==> config.mk <==
export PLATFORM = ihp-sg13g2
export DESIGN_NAME = pipeline_ctrl
export DESIGN_NICKNAME = d
export VERILOG_FILES = /design/src/rtl/pipeline_ctrl.sv
export SDC_FILE = /design/constraint.sdc
export NUM_CORES = 1
export LEC_CHECK = 0
export ABC_CLOCK_PERIOD_IN_PS = 1250
export BUFFER_PORTS_ARGS = -buffer_cell sg13g2_buf_2
export CAP_MARGIN = 20
export CORE_MARGIN = 24
export CORE_UTILIZATION = 35
export DETAILED_ROUTE_END_ITERATION = 12
export GPL_TIMING_DRIVEN = 0
export SLEW_MARGIN = 20
export SYNTH_ARGS = -nofsm -noshare
export SYNTH_HDL_FRONTEND = slang
export SYNTH_SLANG_ARGS = --single-unit
==> constraint.sdc <==
create_clock -name clk -period 1.25 [get_ports clk]
set_input_delay 0.25 -clock clk [delete_from_list [all_inputs] [get_ports clk]]
set_output_delay 0.25 -clock clk [all_outputs]
set_load 0.03 [all_outputs]
==> src/rtl/pipeline_ctrl.sv <==
// pipeline_ctrl: front-end stall, flush and redirect sequencing for branch mispredicts and exceptions.
// Define PIPELINE_CTRL_PERF_EN to add the stall_cycles / flush_events performance counters.
module pipeline_ctrl #(
    parameter int FLUSH_HOLD = 1
) (
    input  logic        clk,
    input  logic        rst,
    input  logic        rob_full,
    input  logic        id_stall_req,
    input  logic        mispredict_valid,
    input  logic [31:0] mispredict_target,
    input  logic        delayslot_done,
    input  logic        exc_valid,
    input  logic [31:0] exc_handler_pc,
    output logic [2:0]  stall,
    output logic        flush,
    output logic        redirect_en,
    output logic [31:0] redirect_pc
`ifdef PIPELINE_CTRL_PERF_EN
    ,
    output logic [31:0] stall_cycles,
    output logic [31:0] flush_events
`endif
);

    // state   | meaning
    // RUN     | normal operation, stall follows rob_full / id_stall_req
    // WAIT_DS | mispredict latched, waiting for the delay slot to leave IDROB
    // FLUSH   | flush asserted while the hold counter runs down
    typedef enum logic [1:0] {
        RUN     = 2'd0,
        WAIT_DS = 2'd1,
        FLUSH   = 2'd2
    } state_t;

    state_t      state_q, state_d;
    logic [3:0]  hold_q, hold_d;
    logic [31:0] addr_q, addr_d;
    logic [31:0] redirect_pc_q, redirect_pc_d;
    logic        first_q, first_d;
    logic        enter_flush;

    always_ff @(posedge clk) begin
        if (!rst) begin
            state_q       <= RUN;
            hold_q        <= 4'd0;
            addr_q        <= 32'd0;
            redirect_pc_q <= 32'd0;
            first_q       <= 1'b0;
        end else begin
            state_q       <= state_d;
            hold_q        <= hold_d;
            addr_q        <= addr_d;
            redirect_pc_q <= redirect_pc_d;
            first_q       <= first_d;
        end
    end

    always_comb begin
        state_d       = state_q;
        hold_d        = hold_q;
        addr_d        = addr_q;
        redirect_pc_d = redirect_pc_q;
        first_d       = 1'b0;
        enter_flush   = 1'b0;
        case (state_q)
            RUN: begin
                if (exc_valid) begin
                    addr_d      = exc_handler_pc;
                    enter_flush = 1'b1;
                end else if (mispredict_valid) begin
                    addr_d = mispredict_target;
                    if (delayslot_done) enter_flush = 1'b1;
                    else                state_d     = WAIT_DS;
                end
            end
            WAIT_DS: begin
                if (exc_valid) begin
                    addr_d      = exc_handler_pc;
                    enter_flush = 1'b1;
                end else if (delayslot_done) begin
                    enter_flush = 1'b1;
                end
            end
            FLUSH: begin
                if (exc_valid) begin
                    addr_d      = exc_handler_pc;
                    enter_flush = 1'b1;
                end else if (hold_q <= 4'd1) begin
                    state_d = RUN;
                    hold_d  = 4'd0;
                end else begin
                    hold_d = hold_q - 4'd1;
                end
            end
            default: state_d = RUN;
        endcase
        // redirect_pc only moves on a flush entry so it holds while redirect_en is low
        if (enter_flush) begin
            state_d       = FLUSH;
            hold_d        = 4'(FLUSH_HOLD);
            first_d       = 1'b1;
            redirect_pc_d = addr_d;
        end
    end

    always_comb begin
        flush       = (state_q == FLUSH);
        redirect_en = first_q;
        redirect_pc = redirect_pc_q;
        stall       = 3'b000;
        if (rst && state_q != FLUSH) begin
            if (rob_full)          stall = 3'b111;
            else if (id_stall_req) stall = 3'b011;
        end
    end

`ifdef PIPELINE_CTRL_PERF_EN
    always_ff @(posedge clk) begin
        if (!rst) begin
            stall_cycles <= 32'd0;
            flush_events <= 32'd0;
        end else begin
            if (stall != 3'b000 && stall_cycles != 32'hffffffff)
                stall_cycles <= stall_cycles + 32'd1;
            if (enter_flush && flush_events != 32'hffffffff)
                flush_events <= flush_events + 32'd1;
        end
    end
`endif

endmodule

=== Word-level counts from Yosys, hierarchy flattened ===
Index checks and enable logic that the tools add are counted.

* Magnitude comparators: 1
* Bitwise operators: 3
* Reduce and logical (&&, ||, !) cells: 9
* Eq/ne operators: 15
* Muxes and demuxes: 25
* Add/subtract/negate cells: 1

{| class="wikitable"
|+ Operators with widths
! kind !! number
|-
| $mux W32 || 3
|-
| $pmux W32 S2 || 1
|-
| $mux W2 || 7
|-
| $ne A2 B2 Y1 const B || 6
|-
| $reduce_and A6 Y1 || 2
|-
| $mux W1 || 9
|-
| $ne A3 B3 Y1 const B || 3
|-
| $mux W3 || 2
|-
| $pmux W2 S3 || 1
|-
| $le A4 B1 Y1 const B || 1
|-
| $mux W4 || 1
|-
| $ne A2 B1 Y1 const B || 2
|-
| $reduce_and A2 Y1 || 2
|-
| $reduce_or A2 Y1 || 2
|-
| $sub A4 B1 Y4 const B || 1
|-
| $ne A3 B1 Y1 const B || 1
|-
| $ne A3 B2 Y1 const B || 1
|-
| $not A1 Y1 || 3
|-
| $pmux W1 S3 || 1
|-
| $eq A2 B1 Y1 const B || 1
|-
| $eq A2 B2 Y1 const B || 1
|-
| $logic_not A2 Y1 || 1
|-
| $reduce_bool A2 Y1 || 1
|-
| $logic_and A1 B1 Y1 || 1
|}

* Flip-flop bits (word level): 71
* Word-level logic and storage cells: 61

=== Logic depth before layout (Yosys ltp) ===
Gate-level depths: netlist of the first run.

* Word-level depth: 6
* Gate-level depth with buffers: 8
* Depth with buffers taken out: 4

=== Worst setup path before layout of the first run ===
OpenSTA, ideal clock, no wires.

* Path kind: register -> output
* From: register state_q[0]
* To: output stall[1]
* Data required time: 1000 ps
* Arrival time: 1195 ps
* Setup slack: -195 ps
* Cell stages (with the launch flop): 6
* Cell sequence: dfrbpq_1 > buf_8 > buf_1 > nor2_1 > nor3_1 > buf_1

* Word-level cells in the longest chain between the ends: 3

{| class="wikitable"
|+ RTL lines
! what !! RTL line !! text
|-
| start: declaration || 36 || <nowiki>state_t state_q, state_d;</nowiki>
|-
| start signal: assignment || 51 || <nowiki>state_q <= state_d;</nowiki>
|-
| $ne A2 B2 Y1 || 112 || <nowiki>if (rst && state_q != FLUSH) begin</nowiki>
|-
| $logic_and A1 B1 Y1 || 112 ||
|-
| $mux W3 || 112 ||
|-
| end: declaration || 15 || <nowiki>output logic [2:0] stall,</nowiki>
|}

Every way passes these cells.

=== Final worst setup path of the first run ===
Same ends and word-level chain as after synthesis.

==> metrics.cfg, run 1 <==
[logic_synthesis]
yosysTopAreaCell = dfrbpq_1
yosysMostFrequentCell = dfrbpq_1
synth.avg_cell_area_um2 = 16.0
ys_seq_area_share_pct = 41.7
synthCells = 521
synthTopCellsByCount = 71 x dfrbpq_1, 66 x a21oi_1, 66 x nand2_1
yosysTopAreaCellShare_pct = 41.7
ys_types = 28
dominantRegCellSynth = dfrbpq_1
synth-seq-cells = 71
yosysWarnings = 1
synth_area_um2 = 8350
ys_top_cells_by_area = dfrbpq_1 42%, and3_1 9.7%, nand3b_1 9.7%

[floorplan]
die_h_um = 202
nWellTaps = 0
core_area_um2 = 23300
die_x_um = 202
rows = 40
io-pin-count = 108
dieArea_um2 = 41000
start_util_pct = 35.8

[cts]
cts_hold_buf = 0
cts_buffers = 17
clk_latency_ns = 0.30
cts_tree = done
clk_pin_slew_ns = 0.03
clock-root-buffer = buf_8
htreeDepth = 4
cts_buffer_depth = 2
cts_num_sinks = 71

[drt]
drc = 0
antenna_left = 0
drt-total-wl_um = 23200
wl_per_cell_um = 29.3
viasPerCell = 5.81
first_pass_iters = 4
vias = 4599
drt_iter0_drc = 310

[setup_path]
start_kind = flop
arrival_ns = 1.02
crit_type = flop to output pin
critPathLaunch = state_q[0]$_SDFFE_PP0P_
cp_max_fo = 7
reg2reg_depth = 9
r2r-end = redirect_pc[25]$_SDFFE_PN0P_
critPathRequiredTime_ns = 1.00
regToRegSetupSlack_ns = 0
worstSetupEndpointType = output pin
r2r-start = state_q[1]$_SDFFE_PN0P_

[timing]
rsz0062_at_grt = true
drv_fanout = 1
min_period_ns = 1.27
maxSlewHeadroom_pct = 88.3
drv_slew = 0
tightest_slew_ns = 0.294
setup_viol = 3
fmax_ghz = 0.785
hold_slack_ns = 0.136
setup_ws_ns = -0.0232
skew_ns = 0.00514
layout_worst_path_cycle_share_pct = 102
hold_viol_final = 0
fin_setup_tns_ns = -0.0462

[placed_design]
placedInstanceArea_um2 = 10200
dp_hpwl_um = 18400
io_buffer_count = 105
dp_cells = 747
place_congestion = 0.563

[global_routing]
grt.overflow.total = 0
grt_pass1_wl_um = 35100
grt_pass1_vias = 4804
grt_antenna_before_repair = 0
gr-usage-all-layers_pct = 7.56
grt_max_degree = 17

[hold_path]
min_to = redirect_pc[11]$_SDFFE_PN0P_
hp-start = rst
holdPathStages = 3
hold_path.class = input pin to flop

[layout]
diodes = 0
fin_util_pct = 49.9
stdcell_area_um2 = 11600
stdcell_count = 791
fin_nets = 855
fill_cells = 1377
drive_gt1_share_pct = 29.5
area_growth_pct = 39.2

[run_status]
violations = max-fanout violations, negative setup slack
status = finished with violations

[power]
leakage_nw = 806
irDropWorstVdd_uv = 13100
power_density_nw_per_um2 = 614

[run]
maxCapViolCount = 0

-- state kept, by name, indices dropped and copies added (netlist names) --
register / count
addr_q: 32
redirect_pc: 32
hold_q: 4
state_q: 2
redirect_en: 1
-- how the worst max path moves through the flow --
stage	end
floorplan	stall[1]
global placement	redirect_pc[21]$_SDFFE_PN0P_
detailed placement	redirect_pc[3]$_SDFFE_PN0P_
CTS	stall[0]
global route	stall[1]
finish	stall[1]
-- metal layers --
metal	track usage [%]	up-vias	wire length, um
Metal3	12.8	130	10900
Metal2	17.9	2112	11500
Metal1	-	2357	-
Metal5	0	-	0
Metal4	0	0	788
-- worst max-delay path, cell delays in order, from the launching register on --
cell      delay [ns]
dfrbpq_2        0.23
buf_8           0.10
buf_16          0.06
nor2_2          0.05
nor3_2          0.10
buf_2           0.10
buf_8           0.08
-- cell families after synthesis --
kind of cell / Yosys count / share of synthesized area [%]
muxes: 1 / 0.217
DFF: 71 / 41.7
AOI/OAI and AO/OA: 104 / 11.3
and+or+nand+nor: 281 / 37.4
other: 1 / 0.0869
buffers and inverters: 63 / 9.34
-- metrics by stage --
stage,total power [W],setup slack (ns)
floorplan,0.00391,0.0351
global placement,0.00419,-0.0126
detailed placement,0.00426,-0.505
CTS,0.00716,-0.126
global route,0.00738,-0.0855
finish,0.00713,-0.0232
-- final cells by class --
class | count | area (um^2) | share of cell area (%)
Multi-Input combinational cell | 386 | 4210 | 36.3
Sequential cell | 71 | 3480 | 30.0
Timing Repair Buffer | 175 | 1720 | 14.8
Buffer | 56 | 831 | 7.15
Clock buffer | 17 | 749 | 6.45
Tie cell | 71 | 515 | 4.43
Inverter | 6 | 61.7 | 0.531
Clock inverter | 9 | 49.0 | 0.422
-- power by group --
group / internal [W] / switching [W]
Clock: 0.00194 / 0.000846
Sequential: 0.00327 / 0.0000586
Combinational: 0.000479 / 0.000542
Total: 0.00569 / 0.00145
-- timing repair --
action                                  4_1_cts  5_1_grt
setup buffers                                18        5
resized for setup                            69       22
pin swaps                                    12       16
endpoints found under the setup margin       67       65
hold endpoints to repair                      0        0
-- layout by cell type (no fill, tap or decap), drive strengths merged --
master / n
nand3b: 64
nor3: 7
nand2b: 4
and3: 64
nor2b: 2
mux2: 1
or2: 1
dfrbpq: 71
tiehi: 71
a21oi: 66
nor4: 33
o21ai: 37
nand2: 67
nand3: 1
buf: 248
a22oi: 1
inv: 15
nor2: 38
No activity file was read; power rests on OpenSTA's default activity.
==> run 2, diff against run 1 <==
--- a/config.mk
+++ b/config.mk
@@ -12,6 +12,7 @@
 export CORE_UTILIZATION = 35
 export DETAILED_ROUTE_END_ITERATION = 12
 export GPL_TIMING_DRIVEN = 0
+export RECOVER_POWER = 100
 export SLEW_MARGIN = 20
 export SYNTH_ARGS = -nofsm -noshare
 export SYNTH_HDL_FRONTEND = slang
==> run 2 against run 1 <==
  * The run still ends with max-fanout violations, negative setup slack unresolved
  * Via count is 0.80% higher
  * Wire length up 0.16%
  * Die area is the same
  * Combinational power about the same
  * Final area down 0.52%
  * Maximum frequency fell by 0.39%
  * Global-route usage unchanged
  * Total power down 0.18%
  * Final cell count is the same
  * Critical path type unchanged
  * Largest cell class unchanged
==> metrics.cfg, run 2 (same netlist as run 1, synthesis figures left out) <==
[run_status]
status = finished with violations
violations = max-fanout violations, negative setup slack

[global_routing]
grt_pass1_wl_um = 35100  ; unchanged
grt_pass1_vias = 4804  ; unchanged
grt_max_degree = 17  ; unchanged
grt_antenna_before_repair = 0  ; unchanged
gr-usage-all-layers_pct = 7.56  ; unchanged
grt.overflow.total = 0  ; unchanged

[setup_path]
critPathRequiredTime_ns = 1.00  ; about the same
worstSetupEndpointType = output pin
crit_chain = buf_8 -> buf_16 -> nor2_2 -> nor3_2 -> buf_2 -> buf_8
arrival_ns = 1.03  ; about the same
crit_type = flop to output pin
crit_top_cell = buf_8
critPathMaxStageDelay_ns = 0.24  ; about the same
start_kind = flop
slowest_stage = dfrbpq_2
cp_max_fo = 7  ; unchanged

[power]
combPwrFrac_pct = 14.2  ; about the same
power.total_w = 0.00712  ; -0.18%
leakage_nw = 805  ; about the same
swShare_pct = 20.4  ; +0.084 points
power_density_nw_per_um2 = 616  ; +0.33%
p_int_w = 0.00567  ; -0.29%
irDropWorstVdd_uv = 11200  ; -15%
seqPwrFrac_pct = 46.8  ; about the same
power.switching_w = 0.00145  ; +0.23%
clockPowerShare_pct = 39.1  ; about the same

[drt]
antenna_left = 0  ; unchanged
wl_metal3_um = 10800  ; -0.42%
first_pass_iters = 4  ; unchanged
drt-total-wl_um = 23200  ; +0.16%
wl_per_cell_um = 29.3  ; +0.16%
metal2_length_um = 11700  ; +1.6%
drc = 0  ; unchanged
dr_wl_metal4_um = 668  ; -15%
drt_iter0_drc = 308  ; -0.65%
vias = 4636  ; +0.80%
viasPerCell = 5.86  ; +0.80%

[layout]
stdcell_area_um2 = 11600  ; -0.52%
final_cell_mix = 102 x buf_2, 89 x buf_1, 71 x tiehi
diodes = 0  ; unchanged
drive_gt1_share_pct = 25.3  ; -4.2 points
mostFrequentLayoutCell = buf_2
multi_input_area_um2 = 4210  ; unchanged
area_growth_pct = 38.4
seqCellArea_um2 = 3480  ; unchanged
fill_cells = 1394  ; +1.2%
fin_nets = 855  ; unchanged

[timing]
setup_viol = 5  ; +2
tightest_slew_ns = 0.296  ; +0.00262 ns
setup_ws_ns = -0.0281  ; -0.00495 ns
hold_slack_ns = 0.138  ; +0.00153 ns
maxSlewHeadroom_pct = 88.2  ; -0.10 points
layout_worst_path_cycle_share_pct = 102  ; +0.40 points
min_period_ns = 1.28  ; +0.00495 ns
drv_fanout = 1  ; unchanged
fin_setup_tns_ns = -0.0663  ; -0.0201 ns
drv_slew = 0  ; unchanged
hold_viol_final = 0  ; unchanged
skew_ns = 0.00576  ; +0.000620 ns
fmax_ghz = 0.782  ; -0.39%
rsz0062_at_grt = true

[placed_design]
placedInstanceArea_um2 = 10200  ; unchanged
place_congestion = 0.563  ; unchanged
io_buffer_count = 105  ; unchanged
dp_hpwl_um = 18400  ; unchanged

[floorplan]
io-pin-count = 108  ; unchanged
nWellTaps = 0  ; unchanged
die_h_um = 202  ; unchanged
die_x_um = 202  ; unchanged
dieArea_um2 = 41000  ; unchanged
core_area_um2 = 23300  ; unchanged
start_util_pct = 35.8  ; unchanged
rows = 40  ; unchanged

[cts]
htreeDepth = 4  ; unchanged
cts_buffer_depth = 2  ; unchanged
clk_pin_slew_ns = 0.03  ; about the same
clk_latency_ns = 0.30  ; about the same
cts_tree = done
clock-root-buffer = buf_8
cts_hold_buf = 0  ; unchanged
cts_num_sinks = 71  ; unchanged
cts_buffers = 17  ; unchanged

[hold_path]
hold_path.class = input pin to flop

[run]
maxCapViolCount = 0  ; unchanged

## run 2: changes by cell type in the layout (fill, tap and decap cells not counted)
cell / before / now
buf_1: 56 / 89
buf_2: 135 / 102
## run 2: power by group through the flow
stage          logic, W  clock network [W]  registers, W
5_1_grt         0.00109            0.00293       0.00334
4_1_cts         0.00102            0.00282       0.00333
2_1_floorplan  0.000493                  0       0.00341
6_report        0.00101            0.00278       0.00333
3_5_place_dp   0.000906                  0       0.00335
3_3_place_gp   0.000848                  0       0.00335
## run 2: through the flow
step | util (%) | setup WS, ns | instances
after floorplan | - | 0.0351 | 591
after global placement | 42.2 | -0.0126 | 696
after detailed placement | 43.7 | -0.505 | 747
after CTS | 49.7 | -0.126 | 790
after global routing | 49.6 | -0.0855 | 791
final | 49.6 | -0.0281 | 791
## run 2: worst paths after layout
check	from	endpoint	slack, ns	depth (start not counted)
min reg2reg	redirect_pc[30]$_SDFFE_PN0P_	redirect_pc[30]$_SDFFE_PN0P_	0.29	2
max reg2reg	state_q[1]$_SDFFE_PN0P_	redirect_pc[25]$_SDFFE_PN0P_	-0.01	9
min	rst	redirect_pc[11]$_SDFFE_PN0P_	0.14	3
max	state_q[0]$_SDFFE_PP0P_	stall[1]	-0.03	6
## run 2: critical path, delay by kind of cell, from the launching register on
family | cells | cell delay, ns
simple gates | 2 | 0.15
flops | 1 | 0.24
buf+inv | 4 | 0.34
## run 2: cell type report
cell class / count / area share, %
multi-input cells: 386 / 36.5
flip-flops and latches: 71 / 30.1
repair buffers: 175 / 14.3
plain buffers: 56 / 7.19
clock buffers: 17 / 6.48
tie cells: 71 / 4.46
inverters: 6 / 0.534
clock inverters: 9 / 0.424
## run 2: repair_timing
action	4_1_cts	5_1_grt
endpoints found under the setup margin	67	65
resized for setup	69	22
setup buffers	18	5
pin swaps	12	16
## run 2: metal layers
metal   vias up  track usage [%]  part of all wire [%]
Metal5        -                0                 0.091
Metal4        2                0                   2.9
Metal3      131             12.8                    47
Metal2     2147             17.9                    50
Metal1     2356                -                     -
==> run 3, diff against run 2 <==
--- a/config.mk
+++ b/config.mk
@@ -5,6 +5,7 @@
 export SDC_FILE = /design/constraint.sdc
 export NUM_CORES = 1
 export LEC_CHECK = 0
+export ABC_AREA = 1
 export ABC_CLOCK_PERIOD_IN_PS = 1250
 export BUFFER_PORTS_ARGS = -buffer_cell sg13g2_buf_2
 export CAP_MARGIN = 20
==> constraint.sdc (replaced) <==
create_clock -name clk -period 1.25 [get_ports clk]
set_input_delay 0.25 -clock clk [delete_from_list [all_inputs] [get_ports clk]]
set_output_delay 0.25 -clock clk [all_outputs]
set_load 0.1 [all_outputs]
==> run 3 against run 2 <==
  * The flow finishes with violations (max-fanout violations)
  * Register-to-register slack improved by 0.07 ns
  * Non-clock buffer count fell by 38
  * Sequential cell count did not move
  * Critical path depth rose by 1
  * Count of clock-buffer cells in the layout grew 6
  * Critical endpoint unchanged
==> metrics.cfg, run 3 <==
[setup_path]
regToRegSetupSlack_ns = 0.06  ; +0.07 ns
start_kind = flop
critPathRequiredTime_ns = 1.00  ; about the same
endpoint = stall[1]
crit_type = flop to output pin
crit_family = buffers and inverters
cp_max_fo = 5  ; -2
r2r-start = state_q[0]$_SDFFE_PP0P_
crit_cells = 7  ; +1
crit_chain = inv_4 -> nor2_2 -> inv_2 -> nand2_2 -> a21oi_2 -> buf_8 -> buf_16
r2r-end = redirect_pc[21]$_SDFFE_PN0P_
slowest_stage = dfrbpq_2
arrival_ns = 0.99  ; -0.04 ns
critPathLaunch = state_q[1]$_SDFFE_PN0P_
worstSetupEndpointType = output pin
cp_num_buf_inv = 4  ; unchanged
critPathMaxStageDelay_ns = 0.20  ; -0.04 ns
reg2reg_depth = 12  ; +3

[drt]
first_pass_iters = 4  ; unchanged
vias = 4137  ; -11%
wl_per_cell_um = 23.6  ; -19%
viasPerCell = 5.15  ; -12%
antenna_left = 0  ; unchanged
drc = 0  ; unchanged
drt_iter0_drc = 219  ; -29%
drt-total-wl_um = 19000  ; -18%

[floorplan]
io-pin-count = 108  ; unchanged
core_area_um2 = 21200  ; -9.1%
rows = 38  ; -5.0%
die_x_um = 196  ; -3.4%
die_h_um = 196  ; -3.4%
dieArea_um2 = 38200  ; -6.7%
start_util_pct = 36.0  ; +0.15 points
nWellTaps = 0  ; unchanged

[timing]
layout_worst_path_cycle_share_pct = 99.4  ; -2.9 points
setup_ws_ns = 0.00796  ; +0.0361 ns
setup_viol = 0  ; -5
drv_fanout = 1  ; unchanged
drv_slew = 0  ; unchanged
min_period_ns = 1.24  ; -0.0361 ns
hold_viol_final = 0  ; unchanged
tightest_slew_ns = 0.223  ; -0.0730 ns
hold_slack_ns = 0.163  ; +0.0255 ns
rsz0062_at_grt = true
maxSlewHeadroom_pct = 91.1  ; +2.9 points
fmax_ghz = 0.805  ; +2.9%
skew_ns = 0.00545  ; -0.000309 ns

[cts]
clock-root-buffer = buf_8
htreeDepth = 4  ; unchanged
clk_pin_slew_ns = 0.03  ; about the same
cts_buffer_depth = 2  ; unchanged
cts_tree = done
cts_buffers = 17  ; unchanged
cts_hold_buf = 0  ; unchanged
cts_num_sinks = 71  ; unchanged
clk_latency_ns = 0.29  ; about the same

[power]
power.total_w = 0.00718  ; +0.86%
leakage_nw = 730  ; -9.4%
power_density_nw_per_um2 = 685  ; +11%
irDropWorstVdd_uv = 16700  ; +49%

[global_routing]
grt_max_degree = 17  ; unchanged
grt.overflow.total = 0  ; unchanged
gr-usage-all-layers_pct = 6.74  ; -0.82 points
grt_antenna_before_repair = 0  ; unchanged
grt_pass1_vias = 4309  ; -10%
grt_pass1_wl_um = 29100  ; -17%

[layout]
final_cell_mix = 168 x nand2_1, 123 x buf_2, 71 x tiehi
drive_gt1_share_pct = 31.5  ; +6.2 points
mostFrequentLayoutCell = nand2_1
diodes = 0  ; unchanged
fin_nets = 861  ; +0.70%
area_growth_pct = 37.6
stdcell_count = 803  ; +1.5%

[logic_synthesis]
synthTopCellsByCount = 172 x nand2_1, 71 x dfrbpq_1, 68 x o21ai_1
synth.avg_cell_area_um2 = 14.0  ; -13%
yosysWarnings = 1  ; unchanged
ys_top_cells_by_area = dfrbpq_1 46%, nand2_1 16%, nand2_2 9.0%
synth_area_um2 = 7620  ; -8.8%
dominantRegCellSynth = dfrbpq_1
synthCells = 544  ; +4.4%
ys_seq_area_share_pct = 45.7  ; +4.0 points
synth-seq-cells = 71  ; unchanged
yosysTopAreaCellShare_pct = 45.7  ; +4.0 points
yosysTopAreaCell = dfrbpq_1
ys_types = 24  ; -14%
yosysMostFrequentCell = nand2_1

[run_status]
status = finished with violations
violations = max-fanout violations

[placed_design]
dp_hpwl_um = 15300  ; -17%
io_buffer_count = 107  ; +1.9%
dp_cells = 753  ; +0.80%
place_congestion = 0.553  ; -1.7%
pre_cts_ws_ns = -0.288  ; +0.217 ns

[hold_path]
hold_path.class = input pin to flop

[run]
maxCapViolCount = 0  ; unchanged

## run 3: changes by cell type after synthesis, moves of 20 or more
cell / before / now
nand3_1: 1 / 33
inv_1: 5 / 39
and3_1: 64 / 0
nand2_2: 1 / 63
nand2_1: 66 / 172
o21ai_1: 37 / 68
nand3b_1: 64 / 1
a21oi_1: 66 / 38
nor4_2: 20 / 0
nor2_1: 37 / 6
## run 3: where the power goes
part	internal (W)	total, W	switching (W)
clock	0.00199	0.00282	0.000833
combinational	0.000332	0.00103	0.000693
sequential	0.00327	0.00333	0.0000619
total	0.00559	0.00718	0.00159
## run 3: what timing repair did
action                                  CTS  global route
pin swaps                                 6            11
endpoints found under the setup margin   57            37
gates resized for setup                  22            20
setup buffers                             6            14
endpoints found under the hold margin     0             0
## run 3: metal layers
layer | track usage, % | vias to the layer above | routed length [um]
Metal1 | - | 2220 | -
Metal5 | 0 | - | 0
Metal2 | 16.6 | 1838 | 10100
Metal4 | 0 | 0 | 406
Metal3 | 10.9 | 79 | 8450
## run 3: cell type report
| class | instances | area [um^2] |
|---|---|---|
| multi-input cells | 393 | 3410 |
| inverters | 43 | 258 |
| fillers | 1307 | 10700 |
| tie cells | 71 | 515 |
| clock inverters | 9 | 49.0 |
| flip-flops and latches | 71 | 3480 |
| plain buffers | 34 | 464 |
| clock buffers | 23 | 793 |
| repair buffers | 159 | 1520 |
## run 3: how the worst min path moves through the flow
stage	from	end	slack, ns	depth (start not counted)
floorplan	hold_q[3]$_SDFFE_PP0P_	hold_q[3]$_SDFFE_PP0P_	0.27	2
finish	rst	hold_q[0]$_SDFFE_PN0P_	0.16	3
CTS	rst	hold_q[0]$_SDFFE_PN0P_	0.14	3
global route	rst	hold_q[0]$_SDFFE_PN0P_	0.15	3
detailed placement	redirect_pc[20]$_SDFFE_PN0P_	redirect_pc[20]$_SDFFE_PN0P_	0.29	2
global placement	redirect_pc[10]$_SDFFE_PN0P_	redirect_pc[10]$_SDFFE_PN0P_	0.28	2
## run 3: per-stage QoR
stage          util [%]  cell area [um^2]  TNS [ns]
2_1_floorplan         -              8160    -0.138
3_3_place_gp       43.2              9140         0
3_5_place_dp       44.3              9370     -9.34
4_1_cts            48.6             10300  -0.00157
5_1_grt            49.5             10500   -0.0915
6_report           49.5             10500         0
## run 3: cells by family (layout without fill, tap and decap cells)
logic type	Yosys count	in the layout	share of synthesized area, %
AOI/OAI and AO/OA	107	107	12.8
buffers and inverters	79	268	9.91
DFF	71	71	45.7
other	1	71	0.0953
and+or+nand+nor	286	286	31.5
## run 3: worst min-delay path, cell delays in order
cell	delay, ns
buf_2	0.08
nand2_1	0.05
nor2_1	0.04
